<file path="src/rtl/note_sequencer_if.sv">
// Control/status bundle between the button/UART config logic and note_sequencer.
// The master side owns playback control and table writes; the slave side is
// the sequencer, which reports status and drives the buzzer pin.
interface note_sequencer_if #(
  parameter int N_NOTES = 8,
  parameter int DIV_W   = 16,
  parameter int DUR_W   = 8
);
  localparam int IDX_W = (N_NOTES > 1) ? $clog2(N_NOTES) : 1;

  logic             start;
  logic             stop;
  logic             loop;
  logic             cfg_we;
  logic [IDX_W-1:0] cfg_addr;
  logic [DIV_W-1:0] cfg_div;
  logic [DUR_W-1:0] cfg_dur;
  logic             busy;
  logic [IDX_W-1:0] note_idx;
  logic             done;
  logic             out;

  modport master (
    output start, stop, loop, cfg_we, cfg_addr, cfg_div, cfg_dur,
    input  busy, note_idx, done, out
  );

  modport slave (
    input  start, stop, loop, cfg_we, cfg_addr, cfg_div, cfg_dur,
    output busy, note_idx, done, out
  );
endinterface

</file>
<file path="src/rtl/note_sequencer.sv">
// note_sequencer: steps through a writable table of {half-period divisor,
// duration} entries and plays each one as a square wave on the buzzer pin.
// A divisor of 0 is a rest, a duration of 0 marks the end of the melody.
// Build option NOTE_GAP_EN: the last tick of every note lasting two or more
// ticks is silent, so repeated equal notes are heard as separate notes.
module note_sequencer #(
  parameter int N_NOTES  = 8,
  parameter int DIV_W    = 16,
  parameter int DUR_W    = 8,
  parameter int TICK_DIV = 12000
) (
  input  logic            clk,
  input  logic            rst,
  note_sequencer_if.slave bus
);
  localparam int IDX_W = (N_NOTES > 1) ? $clog2(N_NOTES) : 1;
  localparam int PRE_W = (TICK_DIV > 1) ? $clog2(TICK_DIV) : 1;
  localparam logic [IDX_W-1:0] LAST_IDX = IDX_W'(N_NOTES - 1);
  localparam logic [PRE_W-1:0] PRE_LAST = PRE_W'(TICK_DIV - 1);

`ifdef NOTE_GAP_EN
  localparam bit GAP_EN = 1'b1;
`else
  localparam bit GAP_EN = 1'b0;
`endif

  typedef enum logic [1:0] {
    S_IDLE,
    S_LOAD,
    S_PLAY
  } state_t;

  state_t state_q, state_d;

  logic [DIV_W-1:0] tab_div_q [N_NOTES];
  logic [DUR_W-1:0] tab_dur_q [N_NOTES];

  logic [DIV_W-1:0] cur_div_q,  cur_div_d;
  logic [DUR_W-1:0] cur_dur_q,  cur_dur_d;
  logic [DIV_W-1:0] half_cnt_q, half_cnt_d;
  logic [PRE_W-1:0] presc_q,    presc_d;
  logic [DUR_W-1:0] tick_cnt_q, tick_cnt_d;
  logic [IDX_W-1:0] note_idx_q, note_idx_d;
  logic             done_q,     done_d;
  logic             out_q,      out_d;

  logic [DIV_W-1:0] tab_rd_div;
  logic [DUR_W-1:0] tab_rd_dur;
  logic             tick_pulse;
  logic             last_note;
  logic             load_end;
  logic             note_end;
  logic             half_wrap;
  logic             in_gap;
  logic             enter_gap;

  // Entry being loaded is always the one addressed by the current note index.
  assign tab_rd_div = tab_div_q[note_idx_q];
  assign tab_rd_dur = tab_dur_q[note_idx_q];

  // Timing events; all compares are equality against the latched limits so
  // no counter ever has to wrap past its terminal value.
  assign tick_pulse = (presc_q == PRE_LAST);
  assign last_note  = (note_idx_q == LAST_IDX);
  assign load_end   = (state_q == S_LOAD) && (tab_rd_dur == '0);
  assign note_end   = (state_q == S_PLAY) && tick_pulse &&
                      (tick_cnt_q == cur_dur_q - DUR_W'(1));
  assign half_wrap  = (cur_div_q != '0) && (half_cnt_q == cur_div_q - DIV_W'(1));
  assign in_gap     = GAP_EN && (state_q == S_PLAY) && (cur_dur_q >= DUR_W'(2)) &&
                      (tick_cnt_q == cur_dur_q - DUR_W'(1));
  assign enter_gap  = GAP_EN && (state_q == S_PLAY) && (cur_dur_q >= DUR_W'(2)) &&
                      tick_pulse && (tick_cnt_q == cur_dur_q - DUR_W'(2));

  assign bus.busy     = (state_q != S_IDLE);
  assign bus.note_idx = note_idx_q;
  assign bus.done     = done_q;
  assign bus.out      = out_q;

  // Note table write port; contents deliberately survive reset.
  always_ff @(posedge clk) begin
    if (bus.cfg_we) begin
      tab_div_q[bus.cfg_addr] <= bus.cfg_div;
      tab_dur_q[bus.cfg_addr] <= bus.cfg_dur;
    end
  end

  // Playback state register.
  always_ff @(posedge clk) begin
    if (rst) begin
      state_q <= S_IDLE;
    end else begin
      state_q <= state_d;
    end
  end

  // Next state: stop overrides everything, end of melody either loops or idles.
  always_comb begin
    state_d = state_q;
    if (bus.stop) begin
      state_d = S_IDLE;
    end else begin
      case (state_q)
        S_IDLE: begin
          if (bus.start) begin
            state_d = S_LOAD;
          end
        end
        S_LOAD: begin
          if (load_end) begin
            state_d = bus.loop ? S_LOAD : S_IDLE;
          end else begin
            state_d = S_PLAY;
          end
        end
        S_PLAY: begin
          if (note_end) begin
            state_d = (last_note && !bus.loop) ? S_IDLE : S_LOAD;
          end
        end
        default: state_d = S_IDLE;
      endcase
    end
  end

  // Datapath next values: note latch, counters, square wave, index and done.
  always_comb begin
    cur_div_d  = cur_div_q;
    cur_dur_d  = cur_dur_q;
    half_cnt_d = half_cnt_q;
    presc_d    = presc_q;
    tick_cnt_d = tick_cnt_q;
    note_idx_d = note_idx_q;
    done_d     = 1'b0;
    out_d      = out_q;
    if (bus.stop) begin
      half_cnt_d = '0;
      presc_d    = '0;
      tick_cnt_d = '0;
      out_d      = 1'b0;
    end else begin
      case (state_q)
        S_IDLE: begin
          out_d = 1'b0;
          if (bus.start) begin
            note_idx_d = '0;
          end
        end
        S_LOAD: begin
          cur_div_d  = tab_rd_div;
          cur_dur_d  = tab_rd_dur;
          half_cnt_d = '0;
          presc_d    = '0;
          tick_cnt_d = '0;
          out_d      = 1'b0;
          if (load_end) begin
            if (bus.loop) begin
              note_idx_d = '0;
            end else begin
              done_d = 1'b1;
            end
          end
        end
        S_PLAY: begin
          if (note_end) begin
            half_cnt_d = '0;
            presc_d    = '0;
            tick_cnt_d = '0;
            out_d      = 1'b0;
            if (!last_note) begin
              note_idx_d = note_idx_q + IDX_W'(1);
            end else if (bus.loop) begin
              note_idx_d = '0;
            end else begin
              done_d = 1'b1;
            end
          end else begin
            presc_d = tick_pulse ? '0 : presc_q + PRE_W'(1);
            if (tick_pulse) begin
              tick_cnt_d = tick_cnt_q + DUR_W'(1);
            end
            if (in_gap) begin
              out_d = 1'b0;
            end else begin
              if (cur_div_q == '0) begin
                half_cnt_d = '0;
                out_d      = 1'b0;
              end else if (half_wrap) begin
                half_cnt_d = '0;
                out_d      = ~out_q;
              end else begin
                half_cnt_d = half_cnt_q + DIV_W'(1);
              end
              if (enter_gap) begin
                out_d = 1'b0;
              end
            end
          end
        end
        default: begin
          out_d = 1'b0;
        end
      endcase
    end
  end

  // Datapath registers; the table itself is not part of reset.
  always_ff @(posedge clk) begin
    if (rst) begin
      cur_div_q  <= '0;
      cur_dur_q  <= '0;
      half_cnt_q <= '0;
      presc_q    <= '0;
      tick_cnt_q <= '0;
      note_idx_q <= '0;
      done_q     <= 1'b0;
      out_q      <= 1'b0;
    end else begin
      cur_div_q  <= cur_div_d;
      cur_dur_q  <= cur_dur_d;
      half_cnt_q <= half_cnt_d;
      presc_q    <= presc_d;
      tick_cnt_q <= tick_cnt_d;
      note_idx_q <= note_idx_d;
      done_q     <= done_d;
      out_q      <= out_d;
    end
  end
endmodule

</file>
<file path="src/flat_wrapper.sv">
// flat-port wrapper written by rule: the top's interface ports become plain ports
module note_sequencer_flat 
#(
  parameter int N_NOTES  = 8,
  parameter int DIV_W    = 16,
  parameter int DUR_W    = 8,
  parameter int TICK_DIV = 12000
)
  (clk, rst, bus_start, bus_stop, bus_loop, bus_cfg_we, bus_cfg_addr, bus_cfg_div, bus_cfg_dur, bus_busy, bus_note_idx, bus_done, bus_out);
  note_sequencer_if #(.N_NOTES(N_NOTES), .DIV_W(DIV_W), .DUR_W(DUR_W)) bus_i ();
  input  logic clk;
  input  logic rst;
  input wire logic [$bits(bus_i.start)-1:0] bus_start;
  input wire logic [$bits(bus_i.stop)-1:0] bus_stop;
  input wire logic [$bits(bus_i.loop)-1:0] bus_loop;
  input wire logic [$bits(bus_i.cfg_we)-1:0] bus_cfg_we;
  input wire logic [$bits(bus_i.cfg_addr)-1:0] bus_cfg_addr;
  input wire logic [$bits(bus_i.cfg_div)-1:0] bus_cfg_div;
  input wire logic [$bits(bus_i.cfg_dur)-1:0] bus_cfg_dur;
  output wire logic [$bits(bus_i.busy)-1:0] bus_busy;
  output wire logic [$bits(bus_i.note_idx)-1:0] bus_note_idx;
  output wire logic [$bits(bus_i.done)-1:0] bus_done;
  output wire logic [$bits(bus_i.out)-1:0] bus_out;
  assign bus_i.start = bus_start;
  assign bus_i.stop = bus_stop;
  assign bus_i.loop = bus_loop;
  assign bus_i.cfg_we = bus_cfg_we;
  assign bus_i.cfg_addr = bus_cfg_addr;
  assign bus_i.cfg_div = bus_cfg_div;
  assign bus_i.cfg_dur = bus_cfg_dur;
  assign bus_busy = bus_i.busy;
  assign bus_note_idx = bus_i.note_idx;
  assign bus_done = bus_i.done;
  assign bus_out = bus_i.out;
  note_sequencer #(.N_NOTES(N_NOTES), .DIV_W(DIV_W), .DUR_W(DUR_W), .TICK_DIV(TICK_DIV)) u_core (.clk(clk), .rst(rst), .bus(bus_i));
endmodule
</file>
<file path="config.mk">
export PLATFORM = asap7
export DESIGN_NAME = note_sequencer_flat
export DESIGN_NICKNAME = d
export VERILOG_FILES = /design/src/rtl/note_sequencer_if.sv /design/src/rtl/note_sequencer.sv /design/src/flat_wrapper.sv
export SDC_FILE = /design/constraint.sdc
export NUM_CORES = 1
export LEC_CHECK = 0
export BUFFER_PORTS_ARGS = -buffer_cell BUFx2_ASAP7_75t_R
export CELL_PAD_IN_SITES_DETAIL_PLACEMENT = 0
export CELL_PAD_IN_SITES_GLOBAL_PLACEMENT = 1
export CORE_ASPECT_RATIO = 1.25
export CORE_MARGIN = 1
export CORE_UTILIZATION = 45
export CORNER = TC
export CTS_BUF_LIST = BUFx8_ASAP7_75t_R BUFx16f_ASAP7_75t_R
export DETAILED_ROUTE_END_ITERATION = 10
export PLACE_DENSITY_LB_ADDON = 0.1
export SYNTH_ARGS = -nofsm -noshare
export SYNTH_HDL_FRONTEND = slang
export SYNTH_SLANG_ARGS = --single-unit
</file>
<file path="constraint.sdc">
# times in ps, capacitances in fF
create_clock -name clk -period 380 [get_ports clk]
set_clock_uncertainty 5 [all_clocks]
set_input_delay 95 -clock clk [delete_from_list [all_inputs] [get_ports clk]]
set_output_delay 95 -clock clk [all_outputs]
set_load 5 [all_outputs]
</file>
<file path="asap7_excerpts/config.mk">
# From asap7/config.mk (excerpt)
# A value set with ?= is a default, which the design's own settings replace.
export DONT_USE_CELLS          = *x1p*_ASAP7* *xp*_ASAP7*
export DONT_USE_CELLS          += SDF* ICG*
export IO_PLACER_H             ?= M4
export IO_PLACER_V             ?= M5
export PLACE_DENSITY ?= 0.60
export MIN_ROUTING_LAYER       ?= M2
export MIN_CLK_ROUTING_LAYER   ?= M4
export MAX_ROUTING_LAYER       ?= M7
</file>
<file path="asap7_excerpts/tech.lef">
# From asap7/lef/asap7_tech_1x_201209.lef (excerpt)
LAYER M2
  TYPE ROUTING ;
  DIRECTION HORIZONTAL ;
  WIDTH 0.018 ;
  PITCH 0.045 0.036 ;
END M2
LAYER M3
  TYPE ROUTING ;
  DIRECTION VERTICAL ;
  PITCH 0.036 ;
  WIDTH 0.018 ;
END M3
LAYER M4
  TYPE ROUTING ;
  DIRECTION HORIZONTAL ;
  PITCH 0.048 ;
  WIDTH 0.024 ;
END M4
LAYER M5
  TYPE ROUTING ;
  DIRECTION VERTICAL ;
  PITCH 0.048 ;
  WIDTH 0.024 ;
END M5
LAYER M6
  TYPE ROUTING ;
  DIRECTION HORIZONTAL ;
  PITCH 0.064 ;
  WIDTH 0.032 ;
END M6
LAYER M7
  TYPE ROUTING ;
  DIRECTION VERTICAL ;
  PITCH 0.064 ;
  WIDTH 0.032 ;
  TYPE ROUTING ;
  DIRECTION VERTICAL ;
END M7
# From asap7/lef/asap7sc7p5t_28_R_1x_220121a.lef (excerpt)
SITE asap7sc7p5t
  CLASS CORE ;
  SIZE 0.054 BY 0.270 ;
END asap7sc7p5t
</file>
<file path="asap7_excerpts/setRC.tcl">
# From asap7/setRC.tcl (excerpt)
# kohm/um and fF/um, for estimates until the routed wires are extracted.
set_layer_rc -layer M2 -resistance 4.62311E-02 -capacitance 1.84542E-01
set_layer_rc -layer M3 -resistance 3.63251E-02 -capacitance 1.53955E-01
set_layer_rc -layer M4 -resistance 2.03083E-02 -capacitance 1.89434E-01
set_layer_rc -layer M5 -resistance 1.93005E-02 -capacitance 1.71593E-01
set_layer_rc -layer M6 -resistance 1.18619E-02 -capacitance 1.76146E-01
set_layer_rc -layer M7 -resistance 1.25311E-02 -capacitance 1.47030E-01
set_wire_rc -signal -resistance 3.23151E-02 -capacitance 1.73323E-01
set_wire_rc -clock -resistance 5.13971E-02 -capacitance 1.44549E-01
</file>
<file path="asap7_excerpts/cells.lib">
/* Parts of the Liberty data used for synthesis and timing (excerpt, values as in the source).
   Cells: for some kinds of gate, the type with the most instances after synthesis. Some cells of
   the worst setup path after synthesis are included. Some of that path's arcs have their delay
   table, with only the index points near the path's slews and loads. Where several tables fit an
   arc's edges, the slowest sets its delay; tables that set no delay on this path are left out.
   Further tables are examples, with their first few index points only. All files have the units and
   conditions of the first. Everything else is left out. */
/* asap7/lib/NLDM/asap7sc7p5t_AO_RVT_TT_nldm_211120.lib.gz */
library (asap7sc7p5t_AO_RVT_TT_nldm_211120) {
  delay_model : table_lookup;
  capacitive_load_unit (1,ff);
  leakage_power_unit : "1pW";
  time_unit : "1ps";
  voltage_unit : "1V";
  nom_temperature : 25;
  nom_voltage : 0.7;
  operating_conditions (PVT_0P7V_25C) {
    process : 1;
    temperature : 25;
    voltage : 0.7;
  }
  lu_table_template (delay_template_7x7_x1) {
    variable_1 : input_net_transition;
    variable_2 : total_output_net_capacitance;
  }
  power_lut_template (power_template_7x7_x1) {
    variable_1 : input_transition_time;
    variable_2 : total_output_net_capacitance;
  }
  cell (AO21x1_ASAP7_75t_R) {
    area : 0.08748;
    leakage_power () {
      value : 121.333;
    }
    pin (Y) {
      direction : output;
      function : "(A1 * A2) + (B)";
      internal_power () {
        related_pin : "B";
        when : "(!A1 * !A2)";
        rise_power (power_template_7x7_x1) {
          index_1 ("5, 10");
          index_2 ("0.72, 1.44, 2.88");
          values ( \
            "0.101072, 0.105126, 0.108445", \
            "0.096912, 0.100737, 0.104178" \
          );
        }
      }
    }
    pin (A1) {
      direction : input;
      capacitance : 0.556025;
    }
    pin (A2) {
      direction : input;
      capacitance : 0.57002;
    }
    pin (B) {
      direction : input;
      capacitance : 0.570737;
    }
  }
  cell (AO21x2_ASAP7_75t_R) {
    area : 0.10206;
    pin (Y) {
      direction : output;
      function : "(A1 * A2) + (B)";
      timing () {
        related_pin : "B";
        timing_sense : positive_unate;
        timing_type : combinational;
        when : "(!A1 * A2)";
        cell_fall (delay_template_7x7_x1) {
          index_1 ("5, 10, 20, 40");
          index_2 ("1.44, 2.88");
          values ( \
            "25.3696, 28.8538", \
            "26.6295, 30.1124", \
            "29.1894, 32.6963", \
            "34.1224, 37.5864" \
          );
        }
      }
    }
    pin (A1) {
      direction : input;
      capacitance : 0.556339;
    }
    pin (A2) {
      direction : input;
      capacitance : 0.5718;
    }
    pin (B) {
      direction : input;
      capacitance : 0.572446;
    }
  }
}
/* asap7/lib/NLDM/asap7sc7p5t_INVBUF_RVT_TT_nldm_220122.lib.gz */
library (asap7sc7p5t_INVBUF_RVT_TT_nldm_211120) {
  cell (INVx1_ASAP7_75t_R) {
    area : 0.04374;
    leakage_power () {
      value : 51.1588;
    }
    pin (Y) {
      direction : output;
      function : "!A";
    }
    pin (A) {
      direction : input;
      capacitance : 0.619928;
    }
  }
}
/* asap7/lib/NLDM/asap7sc7p5t_OA_RVT_TT_nldm_211120.lib.gz */
library (asap7sc7p5t_OA_RVT_TT_nldm_211120) {
  lu_table_template (delay_template_7x7_x1) {
    variable_1 : input_net_transition;
    variable_2 : total_output_net_capacitance;
  }
  cell (OA211x2_ASAP7_75t_R) {
    area : 0.11664;
    pin (Y) {
      direction : output;
      function : "(A1 * B * C) + (A2 * B * C)";
      timing () {
        related_pin : "A2";
        timing_sense : positive_unate;
        timing_type : combinational;
        cell_fall (delay_template_7x7_x1) {
          index_1 ("5, 10, 20");
          index_2 ("1.44, 2.88, 5.76");
          values ( \
            "31.5578, 35.5282, 41.8861", \
            "32.887, 36.8456, 43.1907", \
            "35.7935, 39.7477, 46.1009" \
          );
        }
      }
    }
    pin (A1) {
      direction : input;
      capacitance : 0.488092;
    }
    pin (A2) {
      direction : input;
      capacitance : 0.516908;
    }
    pin (B) {
      direction : input;
      capacitance : 0.393812;
    }
    pin (C) {
      direction : input;
      capacitance : 0.404454;
    }
  }
}
/* asap7/lib/NLDM/asap7sc7p5t_SEQ_RVT_TT_nldm_220123.lib */
library (asap7sc7p5t_SEQ_RVT_TT_nldm_220123) {
  lu_table_template (delay_template_7x7) {
    variable_1 : input_net_transition;
    variable_2 : total_output_net_capacitance;
  }
  power_lut_template (passive_power_template_7x1) {
    variable_1 : input_transition_time;
  }
  cell (DFFHQNx1_ASAP7_75t_R) {
    area : 0.2916;
    leakage_power () {
      value : 229.737;
    }
    pin (QN) {
      direction : output;
      function : "IQN";
      timing () {
        related_pin : "CLK";
        timing_sense : non_unate;
        timing_type : rising_edge;
        cell_rise (delay_template_7x7) {
          index_1 ("5, 10");
          index_2 ("1.44, 2.88, 5.76");
          values ( \
            "51.7585, 59.6949, 73.0025", \
            "53.4897, 61.4278, 74.7336" \
          );
        }
      }
    }
    pin (CLK) {
      direction : input;
      capacitance : 0.474736;
      internal_power () {
        when : "(!D * !QN)";
        fall_power (passive_power_template_7x1) {
          index_1 ("5, 10");
          values ( \
            "0.573837, 0.570405" \
          );
        }
      }
    }
    pin (D) {
      direction : input;
      capacitance : 0.558822;
    }
    ff (IQN,IQNN) {
      clocked_on : "CLK";
      next_state : "!D";
    }
  }
}
/* asap7/lib/NLDM/asap7sc7p5t_SIMPLE_RVT_TT_nldm_211120.lib.gz */
library (asap7sc7p5t_SIMPLE_RVT_TT_nldm_211120) {
  lu_table_template (delay_template_7x7_x1) {
    variable_1 : input_net_transition;
    variable_2 : total_output_net_capacitance;
  }
  cell (AND5x1_ASAP7_75t_R) {
    area : 0.11664;
    pin (Y) {
      direction : output;
      function : "(A * B * C * D * E)";
      timing () {
        related_pin : "C";
        timing_sense : positive_unate;
        timing_type : combinational;
        cell_rise (delay_template_7x7_x1) {
          index_1 ("10, 20");
          index_2 ("5.76, 11.52, 23.04");
          values ( \
            "60.15, 83.6899, 129.354", \
            "62.0912, 85.6268, 131.294" \
          );
        }
      }
    }
    pin (A) {
      direction : input;
      capacitance : 0.515454;
    }
    pin (B) {
      direction : input;
      capacitance : 0.467662;
    }
    pin (C) {
      direction : input;
      capacitance : 0.466734;
    }
    pin (D) {
      direction : input;
      capacitance : 0.468173;
    }
    pin (E) {
      direction : input;
      capacitance : 0.505024;
    }
  }
  cell (NAND2x1_ASAP7_75t_R) {
    area : 0.08748;
    leakage_power () {
      value : 91.2355;
    }
    pin (Y) {
      direction : output;
      function : "(!A) + (!B)";
    }
    pin (A) {
      direction : input;
      capacitance : 0.990183;
    }
    pin (B) {
      direction : input;
      capacitance : 0.990331;
    }
  }
  cell (NOR2x1_ASAP7_75t_R) {
    area : 0.08748;
    leakage_power () {
      value : 82.0628;
    }
    pin (Y) {
      direction : output;
      function : "(!A * !B)";
    }
    pin (A) {
      direction : input;
      capacitance : 1.00136;
    }
    pin (B) {
      direction : input;
      capacitance : 1.01718;
    }
  }
  cell (OR5x1_ASAP7_75t_R) {
    area : 0.11664;
    pin (Y) {
      direction : output;
      function : "(A) + (B) + (C) + (D) + (E)";
      timing () {
        related_pin : "A";
        timing_sense : positive_unate;
        timing_type : combinational;
        cell_fall (delay_template_7x7_x1) {
          index_1 ("5, 10, 20, 40");
          index_2 ("0.72, 1.44");
          values ( \
            "36.8071, 41.353", \
            "37.5952, 42.1319", \
            "39.6662, 44.2094", \
            "45.0645, 49.4377" \
          );
        }
      }
    }
    pin (A) {
      direction : input;
      capacitance : 0.516661;
    }
    pin (B) {
      direction : input;
      capacitance : 0.469667;
    }
    pin (C) {
      direction : input;
      capacitance : 0.468006;
    }
    pin (D) {
      direction : input;
      capacitance : 0.468636;
    }
    pin (E) {
      direction : input;
      capacitance : 0.505944;
    }
  }
}
</file>
* The excerpt's cells in the synthesized netlist
** Cells by type
- DFFHQNx1 :: number 264, area of all instances 76.982 um^2
- AO21x1 :: number 230, area of all instances 20.120 um^2
- NOR2x1 :: number 202, area of all instances 17.671 um^2
- INVx1 :: number 162, area of all instances 7.086 um^2
- NAND2x1 :: number 126, area of all instances 11.022 um^2
- OA211x2 :: number 123, area of all instances 14.347 um^2
- OR5x1 :: number 11, area of all instances 1.283 um^2
- AND5x1 :: number 5, area of all instances 0.583 um^2
- AO21x2 :: number 1, area of all instances 0.102 um^2
- types not in the excerpt (23) :: number 384, area of all instances 37.850 um^2
- total :: number 1508, area of all instances 187.047 um^2

* Worst setup path after synthesis, arc by arc
OpenSTA, ideal clock, no wires.
** Launch
- Path kind :: reg-to-reg
- Launch clock arrival :: 0.0 ps
** Arcs
- DFFHQNx1 :: arc CLK -> QN, edge in and out rise -> rise, input slew 0.0 ps, fanout 6, load 4.21 fF, cell delay 64.1 ps
- AND4x1 :: arc B -> Y, edge in and out rise -> rise, input slew 48.1 ps, fanout 1, load 0.63 fF, cell delay 36.4 ps
- BUFx3 :: arc A -> Y, edge in and out rise -> rise, input slew 14.6 ps, fanout 9, load 5.22 fF, cell delay 24.4 ps
- AND5x1 :: arc C -> Y, edge in and out rise -> rise, input slew 19.5 ps, fanout 2, load 1.49 fF, cell delay 44.6 ps
- XNOR2x2 :: arc A -> Y, edge in and out rise -> fall, input slew 23.7 ps, fanout 2, load 1.11 fF, cell delay 38.6 ps
- OR5x1 :: arc A -> Y, edge in and out fall -> fall, input slew 10.9 ps, fanout 1, load 0.52 fF, cell delay 36.5 ps
- OR5x1 :: arc A -> Y, edge in and out fall -> fall, input slew 14.6 ps, fanout 1, load 0.52 fF, cell delay 37.3 ps
- OA211x2 :: arc A2 -> Y, edge in and out fall -> fall, input slew 14.6 ps, fanout 2, load 1.73 fF, cell delay 35.0 ps
- BUFx6f :: arc A -> Y, edge in and out fall -> fall, input slew 16.6 ps, fanout 10, load 4.65 fF, cell delay 21.4 ps
- OA211x2 :: arc C -> Y, edge in and out fall -> fall, input slew 10.1 ps, fanout 1, load 0.57 fF, cell delay 36.2 ps
- AO21x2 :: arc B -> Y, edge in and out fall -> fall, input slew 12.6 ps, fanout 1, load 0.56 fF, cell delay 25.2 ps
** At the end point
- Arrival :: 399.6 ps
- Required time :: 369.3 ps
- Slack :: -30.3 ps

==> results.toml <==
[run_status]
status = "complete, but fails checks"
violations = "setup timing"

[timing]
worstMarginPinSlew_ps = 140
hold_ws_ps = 19.9
fin_ws_ps = -7.49
relSlewSlack = 0.561
finalSetupViolCount = 9
slew_violations = 0
rsz0062_at_grt = "true"
hold_violations = 0
fin_crit_sh = 1.02
period_minus_slack_ps = 387
max_freq_mhz = 2580

[job]
maxCapViolCount = 0

[setup_path]
cp_max_fo = 6
cp_top_family = "simple AND/OR/NAND/NOR gates"
cp_slowest_cell = "DFFHQNx1"
cp_cell_sequence = "AND4x2 -> AND4x1 -> XNOR2x2 -> OR5x1 -> OR5x1 -> OA211x2 -> OA211x2 -> AO21x2"
crit_required_ps = 453
endpoint_kind = "flip-flop"
critPathLaunchType = "flip-flop"
cpPeakStageDelay_ps = 54
arrival_ps = 460
worstSetupPathType = "reg2reg"
critPathBufInv = 0

[floorplanning]
dieHeight_um = 24.8
rows = 84
initial_core_util = 0.453
die_w_um = 20.2
die_area_um2 = 502
top_level_ports = 39
core_um2 = 413

[power]
p_leak_nw = 183
power_density_nw_per_um2 = 10900
ir_drop_mv = 3.60

[clock_tree]
cts_buffers = 16
clk_path_buf_depth = 3
clkLatencyLatePin_ps = 86
cts-root-buf = "BUFx8"
cts_sinks = 264
cts.clk_slew.worst_paths_ps = 17
cts_tree = "built"
cts_max_level = 1

[cells_and_area]
drive_gt1_frac = 0.251
multi_input_area_um2 = 96.5
diodes = 0
regArea_um2 = 77.0
fillCellCount = 2199
stdcell_count = 1740
area_delta_synth_final_pct = 9.01
final_nets = 1595

[yosys]
synth_top_area_frac = 0.412
yosysSeqAreaShare = 0.412
synth_area_leaders = "DFFHQNx1 41%, AO21x1 11%, NOR2x1 9.4%"
ys.flop_type = "DFFHQNx1"
yosysUniqueCellTypes = 32
yosys-top-cells-count = "264 x DFFHQNx1, 230 x AO21x1, 202 x NOR2x1, 162 x INVx1, 126 x NAND2x1"
yosys.area.top_type = "DFFHQNx1"
synthArstFlopShare = 0
yosysMostFrequentCell = "DFFHQNx1"
yosys_register_bits = 264
yosysWarnings = 1
netlist_instances = 1508
synthesis.area_um2 = 187
syn-num-nets = 1541
syn_area_per_cell_um2 = 0.124

[route]
dr.pass1.iters = 4
route.detailed.drc = 0
ant_nets = 0
wl_m2_um = 1620
drt_iter0_markers = 319
dr_wl_m3_um = 1750
wirelength_um = 3640
num_vias = 12312
vias_per_cell = 7.08
wl_m4_um = 192
wire_per_inst_um = 2.09

[global_route]
grt_busiest_layer = "M2"
grt_max_degree = 49
use_m4 = 0.0136
use_m2 = 0.215
globalRoutem3Util = 0.176
grt_pass1_vias = 11162
grt_util_all_layers = 0.0865
grt_pass1_wl_um = 5660
grt.overflow.total = 0

[hold_path]
hp-class = "in2reg"

[placement]
gp_congestion = 0.537
dp.cells = 1699
dp_hpwl_um = 2320
post-place-ws_ps = -15.9
port_buffers = 38
-- metrics by stage --
step	utilization	cell area [µm²]	total power [mW]	setup TNS (ps)
4_1_cts	0.490	202	2.24	-45.3
5_1_grt	0.494	204	2.29	-174
6_report	0.494	204	2.22	-40.6
2_1_floorplan	-	187	1.58	-94.6
3_5_place_dp	0.475	196	1.64	-152
3_3_place_gp	0.475	196	1.64	-104
-- routing by layer --
metal / share of wire / vias to the layer above
M2: 0.45 / 6687
M1: - / 5188
M4: 0.053 / 49
M7: 0 / -
M5: 0.019 / 2
M3: 0.48 / 386
M6: 0 / 0
-- kinds of logic after synthesis --
group,count (synthesis),share of synthesized area
simple gates,530,0.253
compound gates,417,0.225
flops,264,0.412
buf+inv,257,0.0755
xor+xnor,40,0.0344
-- layout by cell type (no fill, tap or decap), drive strengths merged, types with 9 or more instances in the layout --
cell	instances
AND4	21
AOI21	12
AND3	44
OR3	72
OR5	11
OA211	124
OR2	11
AO32	9
OA21	20
BUF	149
AND2	28
OAI21	10
NAND2	126
DFFHQN	264
INV	171
NOR2	202
AO21	231
XNOR2	32
-- power by group --
| part | internal, mW | total, mW | switching (mW) |
|---|---|---|---|
| Combinational | 0.283 | 0.481 | 0.197 |
| Sequential | 1.04 | 1.14 | 0.103 |
| Clock | 0.308 | 0.604 | 0.296 |
-- cell type report --
cell class,instances,area share
multi-input combinational,988,0.473
sequential,264,0.378
timing repair buffer,130,0.0601
inverter,162,0.0349
clock buffer,19,0.0263
tap,168,0.0240
clock inverter,9,0.00350
-- what timing repair did --
| action | 4_1_cts | 5_1_grt |
|---|---|---|
| hold buffers | 0 | 0 |
| setup endpoints to repair | 31 | 28 |
| gates resized for setup | 9 | 9 |
| hold endpoints to repair | 0 | 0 |
| pin swaps | 11 | 19 |
| setup buffers | 1 | 10 |
| cloned | 1 | 1 |
-- flip-flops by register name, indices dropped and copies added (netlist names), named ones only --
signal / count
u_core.tab_dur_q: 64
u_core.bus.out: 1
u_core.tab_div_q: 128
u_core.cur_div_q: 16
u_core.bus.note_idx: 3
u_core.half_cnt_q: 16
u_core.cur_dur_q: 8
u_core.state_q: 2
u_core.tick_cnt_q: 8
u_core.presc_q: 14
u_core.bus.done: 1
-- final timing paths --
check             cells after the start               startpoint                 endpoint  slack, ps
hold / removal                        2                      rst   u_core.bus.note_idx[0]         20
hold reg to reg                       2  u_core.tab_div_q[2][10]  u_core.tab_div_q[2][10]         63
setup reg to reg                      8      u_core.cur_div_q[2]    u_core.half_cnt_q[13]         -7
setup / recovery                      8      u_core.cur_div_q[2]    u_core.half_cnt_q[13]         -7
Note: power is estimated with default switching activity, not from simulation.
